$ cat config.mk
export PLATFORM = ihp-sg13g2
export DESIGN_NAME = ifu_pc_gen
export DESIGN_NICKNAME = d
export VERILOG_FILES = /design/src/rtl/ifu_pc_gen.sv
export SDC_FILE = /design/constraint.sdc
export NUM_CORES = 1
export LEC_CHECK = 0
export ABC_AREA = 1
export ABC_CLOCK_PERIOD_IN_PS = 1650
export BUFFER_PORTS_ARGS = -buffer_cell sg13g2_buf_4
export CAP_MARGIN = 0
export CORE_MARGIN = 20
export CORE_UTILIZATION = 47
export DETAILED_ROUTE_END_ITERATION = 10
export GPL_TIMING_DRIVEN = 0
export PLACE_DENSITY = 0.78
export SYNTH_ARGS = -nofsm -noshare
export SYNTH_HDL_FRONTEND = slang
export SYNTH_SLANG_ARGS = --single-unit
$ cat constraint.sdc
create_clock -name clk -period 1.65 [get_ports clk]
set_input_delay 0.0825 -clock clk [delete_from_list [all_inputs] [get_ports clk]]
set_output_delay 0.0825 -clock clk [all_outputs]
set_load 0.02 [all_outputs]
$ cat src/rtl/ifu_pc_gen.sv
// Fetch PC generator: one outstanding imem request, valid/ready delivery to decode,
// and redirect handling that kills wrong-path fetches. Latency 1 cycle from redirect to new request.
module ifu_pc_gen #(
  parameter logic [31:0] RESET_PC = 32'h0000_0000,
  parameter int unsigned PC_STEP  = 4
) (
  input  logic        clk,
  input  logic        rst,
  input  logic        exe_valid,
  input  logic        bjmp,
  input  logic [31:0] bpc,
  output logic        imem_req,
  output logic [31:0] imem_addr,
  input  logic        imem_gnt,
  input  logic        imem_rvalid,
  input  logic [31:0] imem_rdata,
  output logic        if_valid,
  output logic [31:0] if_pc,
  output logic [31:0] if_inst,
  input  logic        if_ready,
  output logic        flush_id,
  output logic        misalign,
  output logic [31:0] redir_cnt
);

  localparam logic [31:0] LP_STEP = 32'(PC_STEP);

  typedef enum logic [2:0] {
    S_IDLE,
    S_REQ,
    S_WAIT,
    S_HOLD,
    S_DROP
  } state_t;

  state_t      r_state;
  state_t      w_state_nxt;
  logic [31:0] r_pc;
  logic [31:0] w_pc_nxt;
  logic        w_latch;
  logic        w_redir;
  logic [31:0] w_target;
  logic [31:0] r_if_pc;
  logic [31:0] r_if_inst;
  logic        r_flush_id;
  logic        r_misalign;
  logic [31:0] r_redir_cnt;

  assign w_redir  = exe_valid & bjmp;
  assign w_target = {bpc[31:2], 2'b00};

  // A redirect always wins; the only thing it leaves to the other inputs is
  // whether a request is still in flight (and so whether we must DROP).
  always_comb begin
    w_state_nxt = r_state;
    w_pc_nxt    = r_pc;
    w_latch     = 1'b0;
    if (w_redir) begin
      w_pc_nxt = w_target;
    end
    case (r_state)
      S_IDLE: w_state_nxt = S_REQ;
      S_REQ: begin
        if (imem_gnt) begin
          w_state_nxt = w_redir ? S_DROP : S_WAIT;
        end
      end
      S_WAIT: begin
        if (w_redir) begin
          w_state_nxt = imem_rvalid ? S_REQ : S_DROP;
        end else if (imem_rvalid) begin
          w_latch     = 1'b1;
          w_state_nxt = S_HOLD;
        end
      end
      S_HOLD: begin
        if (w_redir) begin
          w_state_nxt = S_REQ;
        end else if (if_ready) begin
          w_pc_nxt    = r_pc + LP_STEP;
          w_state_nxt = S_REQ;
        end
      end
      S_DROP: begin
        if (imem_rvalid) begin
          w_state_nxt = S_REQ;
        end
      end
      default: w_state_nxt = S_IDLE;
    endcase
  end

  always_ff @(posedge clk) begin
    if (rst) begin
      r_state     <= S_IDLE;
      r_pc        <= RESET_PC;
      r_if_pc     <= 32'h0;
      r_if_inst   <= 32'h0;
      r_flush_id  <= 1'b0;
      r_misalign  <= 1'b0;
      r_redir_cnt <= 32'h0;
    end else begin
      r_state    <= w_state_nxt;
      r_pc       <= w_pc_nxt;
      r_flush_id <= w_redir;
      r_misalign <= w_redir & (|bpc[1:0]);
      if (w_latch) begin
        r_if_pc   <= r_pc;
        r_if_inst <= imem_rdata;
      end
      if (w_redir) begin
        r_redir_cnt <= r_redir_cnt + 32'd1;
      end
    end
  end

  assign imem_req  = (r_state == S_REQ);
  assign imem_addr = r_pc;
  assign if_valid  = (r_state == S_HOLD);
  assign if_pc     = r_if_pc;
  assign if_inst   = r_if_inst;
  assign flush_id  = r_flush_id;
  assign misalign  = r_misalign;
  assign redir_cnt = r_redir_cnt;

endmodule
* After elaboration in Yosys (flattened, before gate mapping)
Cells that the tools add are included.
** Cells by class
- $lt $le $gt $ge :: 0
- Add/subtract/negate cells :: 2
- $mul :: 0
- Bitwise logic cells :: 2
- Muxes and demuxes :: 16
- Reductions and logical operators :: 3
- Equality and inequality tests :: 8
- Div/mod/pow operators :: 0
- Shift operators :: 0
** Operators with widths (number)
- 32-bit two-way mux :: 4
- 32-bit by 1-bit adder with 32-bit output, second input constant :: 1
- 32-bit by 3-bit adder with 32-bit output, second input constant :: 1
- 3-bit two-way mux :: 8
- 3-bit case mux with 5 select lines :: 1
- 3-bit by 2-bit == test with 1-bit output, second input constant :: 2
- 4-bit AND reduction :: 1
- 3-bit by 1-bit == test with 1-bit output, second input constant :: 1
- 3-bit == test, second input constant :: 1
- 3-bit logical NOT :: 1
- 1-bit two-way mux :: 3
- 3-bit by 1-bit inequality test with 1-bit output, second input constant :: 1
- 3-bit inequality test, second input constant :: 1
- 1-bit AND :: 2
- 2-bit by 1-bit inequality test with 1-bit output, second input constant :: 1
- 2-bit inequality test, second input constant :: 1
- 2-bit OR reduction :: 1
** Storage, ports and cells
- Bits in writable memories :: 0
- Register bits after elaboration :: 133
- Memories kept :: 0
- Bits in latches :: 0
- Word-level logic and storage cells :: 38
- ROM bits :: 0

* Logic depth before layout (Yosys ltp)
Gate-level depths: netlist of run 1.
- Depth in word-level cells :: 5
- Gate-level depth with buffers :: 21
- Gate-level depth less buffers :: 20

* Worst setup path before layout of run 1
OpenSTA, ideal clock, no wires.
- Path type :: flip-flop to flip-flop
- Start point :: register r_state[0]
- End point :: register r_pc[10], in the netlist imem_addr[10]
- Arrival time :: 1.625 ns
- Cell stages (with the launch flop) :: 21
- Data required time :: 1.532 ns
- Setup slack :: -0.092 ns
- Path through :: dfrbpq_1 > inv_1 > nor3_2 > inv_2 > nor2_1 > buf_4 > inv_4 > nor2_1 > inv_1 > nor2_1 > inv_1 > nor2_1 > inv_1 > nor2_1 > inv_1 > nor2_2 > inv_1 > nor3_1 > nand2_1 > a221oi_1 > nand2b_1
** Between the ends
- Cells in the longest elaborated chain, start to end :: 2
** Ends and longest elaborated chain
- start: declaration :: line 36 : state_t r_state;
- start signal: assignment :: line 103 : r_state <= w_state_nxt;
- 3-bit by 2-bit == test with 1-bit output
- named net if_valid :: line 17 : output logic if_valid,
- 32-bit two-way mux :: line 61 : case (r_state)
- end signal: assignment :: line 104 : r_pc <= w_pc_nxt;
- end: declaration :: line 38 : logic [31:0] r_pc;
The timed path passes the listed nets, and every way through them passes these cells.
A chain may end at the register's enable or synchronous reset.

* Worst setup path after layout of run 1
- Start point :: register r_pc[10], in the netlist imem_addr[10]
- End point :: register r_pc[23], in the netlist imem_addr[23]
** Between the ends
- Cells in the longest elaborated chain, start to end :: 4
** Ends and longest elaborated chain
- 32-bit by 3-bit adder with 32-bit output :: line 80 : w_pc_nxt = r_pc + LP_STEP;
- 32-bit two-way mux :: line 79 : end else if (if_ready) begin
- 32-bit two-way mux :: line 77 : if (w_redir) begin
- 32-bit two-way mux :: line 61
No other way between the ends.

==> run summary, run 1 <==
Run status: finished with violations
Failing checks: fanout limit, setup timing
Clk buf depth: 3
Vias in the first global route: 7035
Antenna violations before repair: 0
Num CTS Buffers: 49
Post-Route WL: 36000 um
Final setup viols: 19
Row cnt: 40
Die ar.: 38080 um^2
Detail Placement HPWL: 23690 um
Total gr overflow: 0
Fin crit share: 115.2%
Clock Latency Late Sink: 0.37 ns
Max FO, Critical Path: 3
Routability Congestion: 0.5889
First-pass GRT wire length: 52780 um
Pleak: 457.6 nW
CP Capture Type: flop
CTS H-tree lvls: 5
Critical Path AT: 2.14 ns
# IOs: 203
WL per Instance: 27.34 um
Avg Synthesized Cell Area: 15.56 um^2
Final min period: 1.901 ns
Reg2reg path depth: 16
Min-Delay Path Class: in2reg
Clock slew at reported path FFs: 0.03 ns
Slowest stage cell, crit path: dfrbpq_1
Yosys cell types: 28
GRT Overall Usage: 12.29%
Share of layout cells above drive strength 1: 28.55%
Post-synthesis register bit count: 133
Fin nets: 1384
Via count: 7203
Synth top area share: 57.60%
Iter 0 DRT Violations: 413
Post-route ant nets: 0
Synth area leader: dfrbpq_1
TAP cells: 0
Ys flop type: dfrbpq_1
Antenna diodes: 0
Seq/Total Area, Yosys: 57.60%
Post-Route Skew: 0.008255 ns
TritonRoute pass-1 iters: 4
RSZ-0062 raised after global routing: true
Ranking of synthesized cells by area: dfrbpq_1 58%, o21ai_1 7.5%, a21oi_1 6.7%
Final Hold Fails: 0
Hold Crit Start: bpc[25]
Req. time, crit path: 1.89 ns
Number of synthesis warnings: 1
Via density per instance: 5.469
Finished Layout Cells: 1317
CTS tree: done
Critical path class: reg2reg
Cell breakdown of the critical path: inv_2 > nor4_2 > buf_1 > nand2_2 > inv_2 > nand3_1 > nor3_2 > buf_1 > buf_2 > nand3_1 > nor2_1 > inv_1 > nor2_1 > inv_1 > a221oi_1 > nand2b_1
Netlist Area Pre-Place: 11310 um^2
Worst vdd ir: 0.008366 V
CP startpoint: imem_addr[10]
Synth-to-Final Area Change: 69.67%
Vert. Die Dim: 195.1 um
Starting Density: 48.41%
Overall power: 10.45 mW
Power Density: 544.4 nW/um^2
Max-fanout violation count: 1
Fmax: 0.5261 GHz
Worst Tran Pin Value: 0.3220 ns
Core area: 23370 um^2
Final setup TNS: -1.616 ns
Fillers: 821
Largest net degree at the start of global routing: 17
Worst path max stage delay: 0.21 ns
Worst rel slew slack: 87.16%
Post-route setup slack: -0.2507 ns
Max-slew violations: 0
Cells after Synth: 727
Clock sink count: 133
Clk root buf: buf_8
Total of max-cap violations: 0
Fin util: 82.14%
Reg-to-reg critical path startpoint: imem_addr[10]
Die X: 195.1 um
# placed instances: 1093
Drt drc: 0
Hold-critical path depth: 4
Port Buffers: 202
Startpoint types: flop
[cells in the mapped netlist (2+ instances only)]
cell type,instances
a21o_1,2
a21oi_1,84
a221oi_1,3
a22oi_1,10
and2_1,6
and3_1,2
buf_1,31
dfrbpq_1,133
inv_1,126
inv_2,3
inv_4,2
nand2_1,59
nand2_2,2
nand2b_1,5
nand3_1,29
nand4_1,6
nor2_1,71
nor2_2,3
nor2b_1,6
nor2b_2,2
nor3_1,32
nor3_2,8
nor4_1,4
o21ai_1,93
xnor2_1,2
[path summary, 6_finish.rpt]
kind / to / slack [ns]
worst min register to register: if_inst[1] / 0.29
worst max register to register: imem_addr[23] / -0.25
worst min-delay path: imem_addr[25] / 0.03
worst max-delay path: imem_addr[23] / -0.25
[critical path, delay by kind of cell (launching register included)]
family / cells / cell delay (ns)
AND/OR/NAND/NOR: 8 / 0.88
buffers and inverters: 7 / 0.55
flip-flops: 1 / 0.21
AO/OA/AOI/OAI: 1 / 0.14
[per-layer routing]
metal	wire, um	GRT usage (%)
Metal2	19230	33.08
Metal3	14610	17.38
Metal4	2159	0.6378
Metal5	0	0
[cell families (layout without fill, tap and decap cells)]
group	count (synthesis)	in the layout	synth area share (%)
other	1	133	0.06416
AO/OA/AOI/OAI	192	192	15.76
flip-flops	133	133	57.60
buffers and inverters	163	621	8.565
XOR/XNOR	2	2	0.2566
AND/OR/NAND/NOR	236	236	17.76
[area by class of cell]
| type | count | area (um^2) | area share, % |
|---|---|---|---|
| Inverter | 131 | 796.5 | 4.150 |
| Multi-Input combinational cell | 430 | 4041 | 21.05 |
| Sequential cell | 133 | 6548 | 34.11 |
| Buffer | 31 | 241.3 | 1.257 |
| Clock inverter | 5 | 27.22 | 0.1418 |
| Timing Repair Buffer | 404 | 5064 | 26.38 |
| Clock buffer | 50 | 1511 | 7.874 |
| Tie cell | 133 | 965.3 | 5.029 |
[where the power goes]
group	switching (mW)	internal, mW	total [mW]
sequential	0.129	4.79	4.92
combinational	0.759	0.638	1.40
clock	1.25	2.89	4.13
[registers in the layout, summed over array words and instances, names as in the netlist]
name / flops
imem_addr: 32
redir_cnt: 32
misalign: 1
if_inst: 32
r_state: 3
if_pc: 32
flush_id: 1
[placed cells by master, fill, tap and decap left out, types with 16 or more instances in the layout]
master / netlist / final
dfrbpq_1: 133 / 115
a21oi_1: 84 / 81
nand3_1: 29 / 29
buf_4: 1 / 202
nor3_2: 8 / 16
o21ai_1: 93 / 93
inv_1: 126 / 111
buf_16: 0 / 17
nor3_1: 32 / 24
buf_2: 0 / 16
dlygate4sd3_1: 0 / 66
nand2_1: 59 / 40
dfrbpq_2: 0 / 18
nor2_1: 71 / 55
buf_1: 31 / 150
buf_8: 0 / 34
nand2_2: 2 / 21
nor2_2: 3 / 19
inv_2: 3 / 21
tiehi: 1 / 133
[repair_timing]
item | CTS | global route
endpoints found under the setup margin | 22 | 77
setup buffers | 78 | 60
pin swaps | 26 | 32
endpoints found under the hold margin | 64 | 0
hold buffers | 66 | 0
gates resized for setup | 45 | 48
[per-stage QoR]
stage	setup slack, ns	instance area [um^2]	hold WS (ns)
floorplan	-0.04434	12320	0.1819
finish	-0.2507	19190	0.02972
CTS	-0.1001	18850	0.01276
global placement	-0.3249	15250	0.2528
detailed placement	-0.4594	15490	0.2549
global route	-0.3242	19190	0.02867
(Power assumes the default switching activity.)
==> run 2, diff against run 1 <==
--- a/config.mk
+++ b/config.mk
@@ -14,6 +14,7 @@
 export DETAILED_ROUTE_END_ITERATION = 10
 export GPL_TIMING_DRIVEN = 0
 export PLACE_DENSITY = 0.78
+export REMOVE_ABC_BUFFERS = 1
 export SYNTH_ARGS = -nofsm -noshare
 export SYNTH_HDL_FRONTEND = slang
 export SYNTH_SLANG_ARGS = --single-unit
==> run 2 against run 1 <==
The run still ends with fanout limit, setup timing unresolved. Core utilization up 0.59 points. Register-to-register slack better by 0.10 ns. Clock-buffer cell count down 1. Combinational power about the same. Non-clock buffer count up 16. Global-route usage up 0.23 points. Critical endpoint is now redir_cnt[30]. Flip-flop and latch count unchanged. Clock skew up 0.019 ns. Critical path type unchanged. Highest routed layer is now Metal5. Critical path depth down 2. First-iteration DRC count up 43%. Via count down 0.58%.
==> run summary, run 2 (synthesis results as in run 1) <==
Run status: finished with violations
Failing checks: fanout limit, setup timing
Slowest stage cell, crit path: dfrbpq_2
# IOs: 203 (unchanged)
Clock slew at reported path FFs: 0.02 ns (about the same)
Max-fanout violation count: 1 (unchanged)
Crit path capture: redir_cnt[30]
R2R setup slack: -0.15 ns (+0.10 ns)
CP startpoint: redir_cnt[6]
Antenna violations before repair: 0 (unchanged)
Critical path class: reg2reg
Post-Route Skew: 0.02763 ns (+0.01937 ns)
Worst Tran Pin Value: 0.3385 ns (+0.01655 ns)
GRT Overall Usage: 12.53% (+0.23 points)
RSZ-0062 raised after global routing: true
Post-route ant nets: 0 (unchanged)
Core area: 23370 um^2 (unchanged)
Detail Placement HPWL: 23250 um (-1.9%)
Via density per instance: 5.376 (-1.7%)
Critical Path AT: 2.04 ns (-0.10 ns)
Clock Latency Late Sink: 0.39 ns (+0.02 ns)
Largest net degree at the start of global routing: 17 (unchanged)
Startpoint types: flop
Max FO, Critical Path: 4 (+1)
Fin crit share: 108.9% (-6.3 points)
Fin util: 82.73% (+0.59 points)
Clk root buf: buf_8
Cell breakdown of the critical path: nand2_2 > nor2b_2 > nand4_1 > buf_2 > nor3_2 > nand4_1 > buf_2 > nor3_2 > nand4_1 > nor3_2 > buf_1 > nand4_1 > nand2_1 > nor2b_2
Via count: 7161 (-0.58%)
TritonRoute pass-1 iters: 5 (+1)
Reg-to-reg critical path startpoint: redir_cnt[6]
Worst path top cell family by delay: simple AND/OR/NAND/NOR gates
Most frequent cells in the layout: 203 x buf_4, 156 x buf_1, 133 x tiehi, 117 x dfrbpq_1, 109 x inv_1
Final min period: 1.796 ns (-0.1044 ns)
Final setup viols: 17 (-2)
Total gr overflow: 0 (unchanged)
Vert. Die Dim: 195.1 um (unchanged)
Total of max-cap violations: 0 (unchanged)
Power Density: 541.1 nW/um^2 (-0.60%)
Most frequent CP cell: nand4_1
Share of layout cells above drive strength 1: 29.05% (+0.50 points)
Row cnt: 40 (unchanged)
CP Capture Type: flop
Num CTS Buffers: 49 (unchanged)
TAP cells: 0 (unchanged)
Antenna diodes: 0 (unchanged)
Die ar.: 38080 um^2 (unchanged)
Clock sink count: 133 (unchanged)
Worst r2r dst: redir_cnt[30]
Post-route setup slack: -0.1464 ns (+0.1044 ns)
Worst hold margin: 0.04187 ns (+0.01214 ns)
Worst vdd ir: 0.01540 V (+84%)
Final Hold Fails: 0 (unchanged)
Fmax: 0.5567 GHz (+5.8%)
Req. time, crit path: 1.90 ns (about the same)
Clk buf depth: 3 (unchanged)
Cell depth of the worst setup path: 14 (-2)
WL per Instance: 27.30 um (-0.14%)
Port Buffers: 202 (unchanged)
Iter 0 DRT Violations: 592 (+43%)
Min-Delay Path Class: in2reg
First-pass GRT wire length: 53800 um (+1.9%)
Die X: 195.1 um (unchanged)
Drt drc: 0 (unchanged)
Worst rel slew slack: 86.50% (-0.66 points)
Reg2reg path depth: 14 (-2)
Commonest non-fill, non-tap cell in the layout: buf_4
Synth-to-Final Area Change: 70.89%
Worst path max stage delay: 0.21 ns (about the same)
Max-slew violations: 0 (unchanged)
Buf/Inv on CP: 3 (-4)
Pleak: 445.0 nW (-2.8%)
Hold-critical path depth: 3 (-1)
Starting Density: 48.41% (unchanged)
Post-Route WL: 36360 um (+1.0%)
CTS H-tree lvls: 5 (unchanged)
Routability Congestion: 0.5896 (+0.12%)
Fillers: 856 (+4.3%)
Fin nets: 1400 (+1.2%)
CTS tree: done
Vias in the first global route: 7141 (+1.5%)
-- run 2: changes by cell type in the layout (fill, tap and decap cells not counted), sizes merged --
cell / change
buf: +13
dlygate4sd3: +2
-- run 2: routing by layer --
layer	wire (um)	track usage (%)	part of all wire, %
Metal2	20450	33.81	56
Metal3	14460	17.77	40
Metal4	1442	0.4638	4.0
Metal5	6	0	0.017
-- run 2: worst reg2reg max path, stage delays in order, from the launching register on --
cell and delay (ns):
dfrbpq_2 0.21, nand2_2 0.06, nor2b_2 0.05, nand4_1 0.12, buf_2 0.12, nor3_2 0.10, nand4_1 0.11, buf_2 0.12
nor3_2 0.09, nand4_1 0.19, nor3_2 0.17, buf_1 0.11, nand4_1 0.11, nand2_1 0.07, nor2b_2 0.03
-- run 2: worst min-delay path by stage --
stage           startpoint             to  slack, ns
5_1_grt                rst  imem_addr[30]       0.01
3_5_place_dp       bpc[27]  imem_addr[27]       0.26
6_report               rst  imem_addr[30]       0.04
4_1_cts        imem_rvalid     r_state[2]      0.002
2_1_floorplan          rst  imem_addr[18]       0.14
3_3_place_gp       bpc[11]  imem_addr[11]       0.25
-- run 2: repair_timing --
| item | in CTS | in global routing |
|---|---|---|
| pin swaps | 27 | 46 |
| hold buffers | 65 | 3 |
| setup buffers | 133 | 41 |
| endpoints found under the setup margin | 56 | 63 |
| gates resized for setup | 66 | 61 |
| endpoints found under the hold margin | 63 | 3 |
| gates cloned | 0 | 0 |
-- run 2: area by class of cell --
class | instances | area (um^2) | area share, %
flip-flops and latches | 133 | 6545 | 33.85
repair buffers | 451 | 5436 | 28.12
multi-input cells | 430 | 4061 | 21.00
clock buffers | 49 | 1504 | 7.780
tie cells | 133 | 965.3 | 4.993
inverters | 131 | 794.7 | 4.111
clock inverters | 5 | 27.22 | 0.1408
-- run 2: report_power, final --
part	internal [mW]	total, mW	switching (mW)
sequential	4.79	4.93	0.143
clock	2.88	4.16	1.27
combinational	0.621	1.37	0.751
-- run 2: per-stage QoR --
stage / cell area (um^2) / instances / TNS [ns] / worst slack [ns] / power [mW]
global placement: 14960 / 1029 / -100.67 / -2.249 / 6.021
global route: 19330 / 1332 / -4.166 / -0.3500 / 10.74
detailed placement: 15340 / 1081 / -30.23 / -0.8314 / 6.079
CTS: 19050 / 1326 / -0.7469 / -0.09120 / 10.34
floorplan: 12030 / 827 / -41.78 / -1.194 / 5.425
finish: 19330 / 1332 / -1.008 / -0.1464 / 10.46
==> run 3, diff against run 2 <==
--- a/config.mk
+++ b/config.mk
@@ -13,7 +13,7 @@
 export CORE_UTILIZATION = 47
 export DETAILED_ROUTE_END_ITERATION = 10
 export GPL_TIMING_DRIVEN = 0
-export PLACE_DENSITY = 0.78
+export PLACE_DENSITY = 0.76
 export REMOVE_ABC_BUFFERS = 1
 export SYNTH_ARGS = -nofsm -noshare
 export SYNTH_HDL_FRONTEND = slang
==> run 3 against run 2 <==
The run still ends with fanout limit, setup timing unresolved. First-iteration DRC count decreased by 24%. Combinational power about the same. Clock-buffer cell count unchanged. Clock skew decreased by 0.0036 ns. Register-to-register slack improved by 0.06 ns. Largest power group unchanged. Clock power decreased by 1%. Critical path type unchanged.
==> run summary, run 3 (synthesis results as in run 1) <==
Total of max-cap violations: 0 (unchanged)
Hold Crit Start: rst
Post-route setup slack: -0.08251 ns (+0.06385 ns)
Cell breakdown of the critical path: nand2_2 > nor2b_2 > nand4_1 > nor3_2 > nand4_1 > nor3_2 > nand4_1 > buf_2 > nor3_2 > buf_1 > nand4_1 > nand2_1 > nor2b_2
Metal2 WL: 18730 um (-8.4%)
Most frequent CP cell: nand4_1
Commonest non-fill, non-tap cell in the layout: buf_4
TritonRoute pass-1 iters: 4 (-1)
Die X: 195.1 um (unchanged)
Clk buf depth: 3 (unchanged)
Reg2reg path depth: 13 (-1)
Worst r2r dst: redir_cnt[30]
Area occupied by multi-input gates: 4041 um^2 (-0.49%)
Max-slew violations: 0 (unchanged)
Clock Latency Late Sink: 0.38 ns (about the same)
CTS H-tree lvls: 5 (unchanged)
Power Density: 540.8 nW/um^2 (about the same)
Clock slew at reported path FFs: 0.03 ns (about the same)
Routed length on Metal3: 14510 um (+0.38%)
Final min period: 1.733 ns (-0.06385 ns)
Min-Delay Path Class: in2reg
Antenna violations before repair: 0 (unchanged)
Slowest stage cell, crit path: dfrbpq_2
Max-fanout violation count: 1 (unchanged)
Critical Path AT: 1.98 ns (-0.06 ns)
Vias in the first global route: 7123 (-0.25%)
Total gr overflow: 0 (unchanged)
Hold-critical path depth: 3 (unchanged)
Synth-to-Final Area Change: 70.10%
Fin nets: 1390 (-0.71%)
Largest net degree at the start of global routing: 17 (unchanged)
Post-Route WL: 34870 um (-4.1%)
Most frequent cells in the layout: 206 x buf_4, 144 x buf_1, 133 x tiehi, 113 x dfrbpq_1, 108 x inv_1
Fmax: 0.5772 GHz (+3.7%)
CTS tree: done
Sequential cell area: 6552 um^2 (+0.11%)
Routability Congestion: 0.5895 (about the same)
Startpoint types: flop
Drt drc: 0 (unchanged)
Worst path max stage delay: 0.21 ns (about the same)
First-pass GRT wire length: 52700 um (-2.0%)
Die ar.: 38080 um^2 (unchanged)
Worst rel slew slack: 87.91% (+1.4 points)
Critical path class: reg2reg
Max FO, Critical Path: 4 (unchanged)
Overall power: 10.41 mW (-0.52%)
Starting Density: 48.41% (unchanged)
Fin util: 82.34% (-0.38 points)
RSZ-0062 raised after global routing: true
Num CTS Buffers: 49 (unchanged)
Post-Route Skew: 0.02406 ns (-0.003565 ns)
Final setup viols: 10 (-7)
Fin crit share: 105.0% (-3.9 points)
WHS Endpoint: imem_addr[29]
Vert. Die Dim: 195.1 um (unchanged)
Via count: 6987 (-2.4%)
R2R setup slack: -0.08 ns (+0.06 ns)
# IOs: 203 (unchanged)
TAP cells: 0 (unchanged)
Metal4 routed WL: 1611 um (+12%)
Antenna diodes: 0 (unchanged)
GRT Overall Usage: 12.25% (-0.28 points)
Via density per instance: 5.285 (-1.7%)
WL per Instance: 26.37 um (-3.4%)
Clk root buf: buf_8
Iter 0 DRT Violations: 449 (-24%)
Worst Tran Pin Value: 0.3031 ns (-0.03542 ns)
Req. time, crit path: 1.90 ns (about the same)
Worst vdd ir: 0.01369 V (-11%)
Post-route ant nets: 0 (unchanged)
Run status: finished with violations
Failing checks: fanout limit, setup timing
CP Capture Type: flop
Fillers: 828 (-3.3%)
Final Hold Fails: 0 (unchanged)
Clock sink count: 133 (unchanged)
Reg-to-reg critical path startpoint: redir_cnt[7]
Core area: 23370 um^2 (unchanged)
Share of layout cells above drive strength 1: 29.50% (+0.45 points)
Pleak: 455.9 nW (+2.4%)
Finished Layout Cells: 1322 (-0.75%)
Detail Placement HPWL: 22710 um (-2.3%)
Row cnt: 40 (unchanged)
Port Buffers: 202 (unchanged)
# placed instances: 1081 (unchanged)
run 3: cell types whose count changed in the layout (fill, tap and decap cells not counted), sizes merged:
cell         delta
dlygate4sd3     -1
buf             -9
run 3: worst max-delay path: cells and delay by family, from the launching register on:
kind                   cells  cell delay [ns]
buffers and inverters      2             0.23
flip-flops                 1             0.21
AND/OR/NAND/NOR           11             1.15
run 3: how the worst max path moves through the flow:
stage	startpoint	slack (ns)	cells after the start	end
6_report	redir_cnt[7]	-0.08	13	redir_cnt[30]
5_1_grt	r_state[0]	-0.22	20	imem_addr[10]
4_1_cts	redir_cnt[5]	-0.15	12	redir_cnt[28]
3_5_place_dp	bjmp	-0.83	15	redir_cnt[30]
3_3_place_gp	r_state[1]	-2.27	6	if_pc[13]
2_1_floorplan	r_state[1]	-1.19	6	if_pc[0]
run 3: repair_timing:
item / in CTS / in global routing
resized for setup: 74 / 52
endpoints found under the setup margin: 51 / 73
hold buffers: 67 / 0
endpoints found under the hold margin: 64 / 0
setup buffers: 141 / 44
pin swaps: 33 / 43
run 3: area by class of cell:
class | instances | share of cell area [%]
Timing Repair Buffer | 441 | 27.94
Sequential cell | 133 | 34.05
Inverter | 131 | 4.045
Tie cell | 133 | 5.016
Clock buffer | 49 | 7.816
Multi-Input combinational cell | 430 | 21.00
Clock inverter | 5 | 0.1414
run 3: routing by layer:
| layer | share of wire, % | track usage [%] | vias up |
|---|---|---|---|
| Metal2 | 54 | 32.76 | 3188 |
| Metal5 | 0.032 | 0 | - |
| Metal3 | 42 | 17.57 | 263 |
| Metal1 | - | - | 3534 |
| Metal4 | 4.6 | 0.5102 | 2 |
run 3: report_power, final:
group | total [mW] | switching [mW] | internal, mW
sequential | 4.92 | 0.126 | 4.79
clock | 4.10 | 1.22 | 2.88
combinational | 1.39 | 0.752 | 0.637
total | 10.4 | 2.10 | 8.31
run 3: through the flow:
stage / setup WS [ns] / TNS (ns) / hold WS, ns / area (um^2)
final: -0.08251 / -0.5480 / 0.03267 / 19240
after global routing: -0.2183 / -3.084 / 0.02371 / 19240
after CTS: -0.1537 / -1.580 / 0.01687 / 19190
after detailed placement: -0.8260 / -25.80 / 0.2510 / 15340
after global placement: -2.266 / -100.39 / 0.2506 / 14960
after floorplan: -1.194 / -41.78 / 0.1352 / 12030
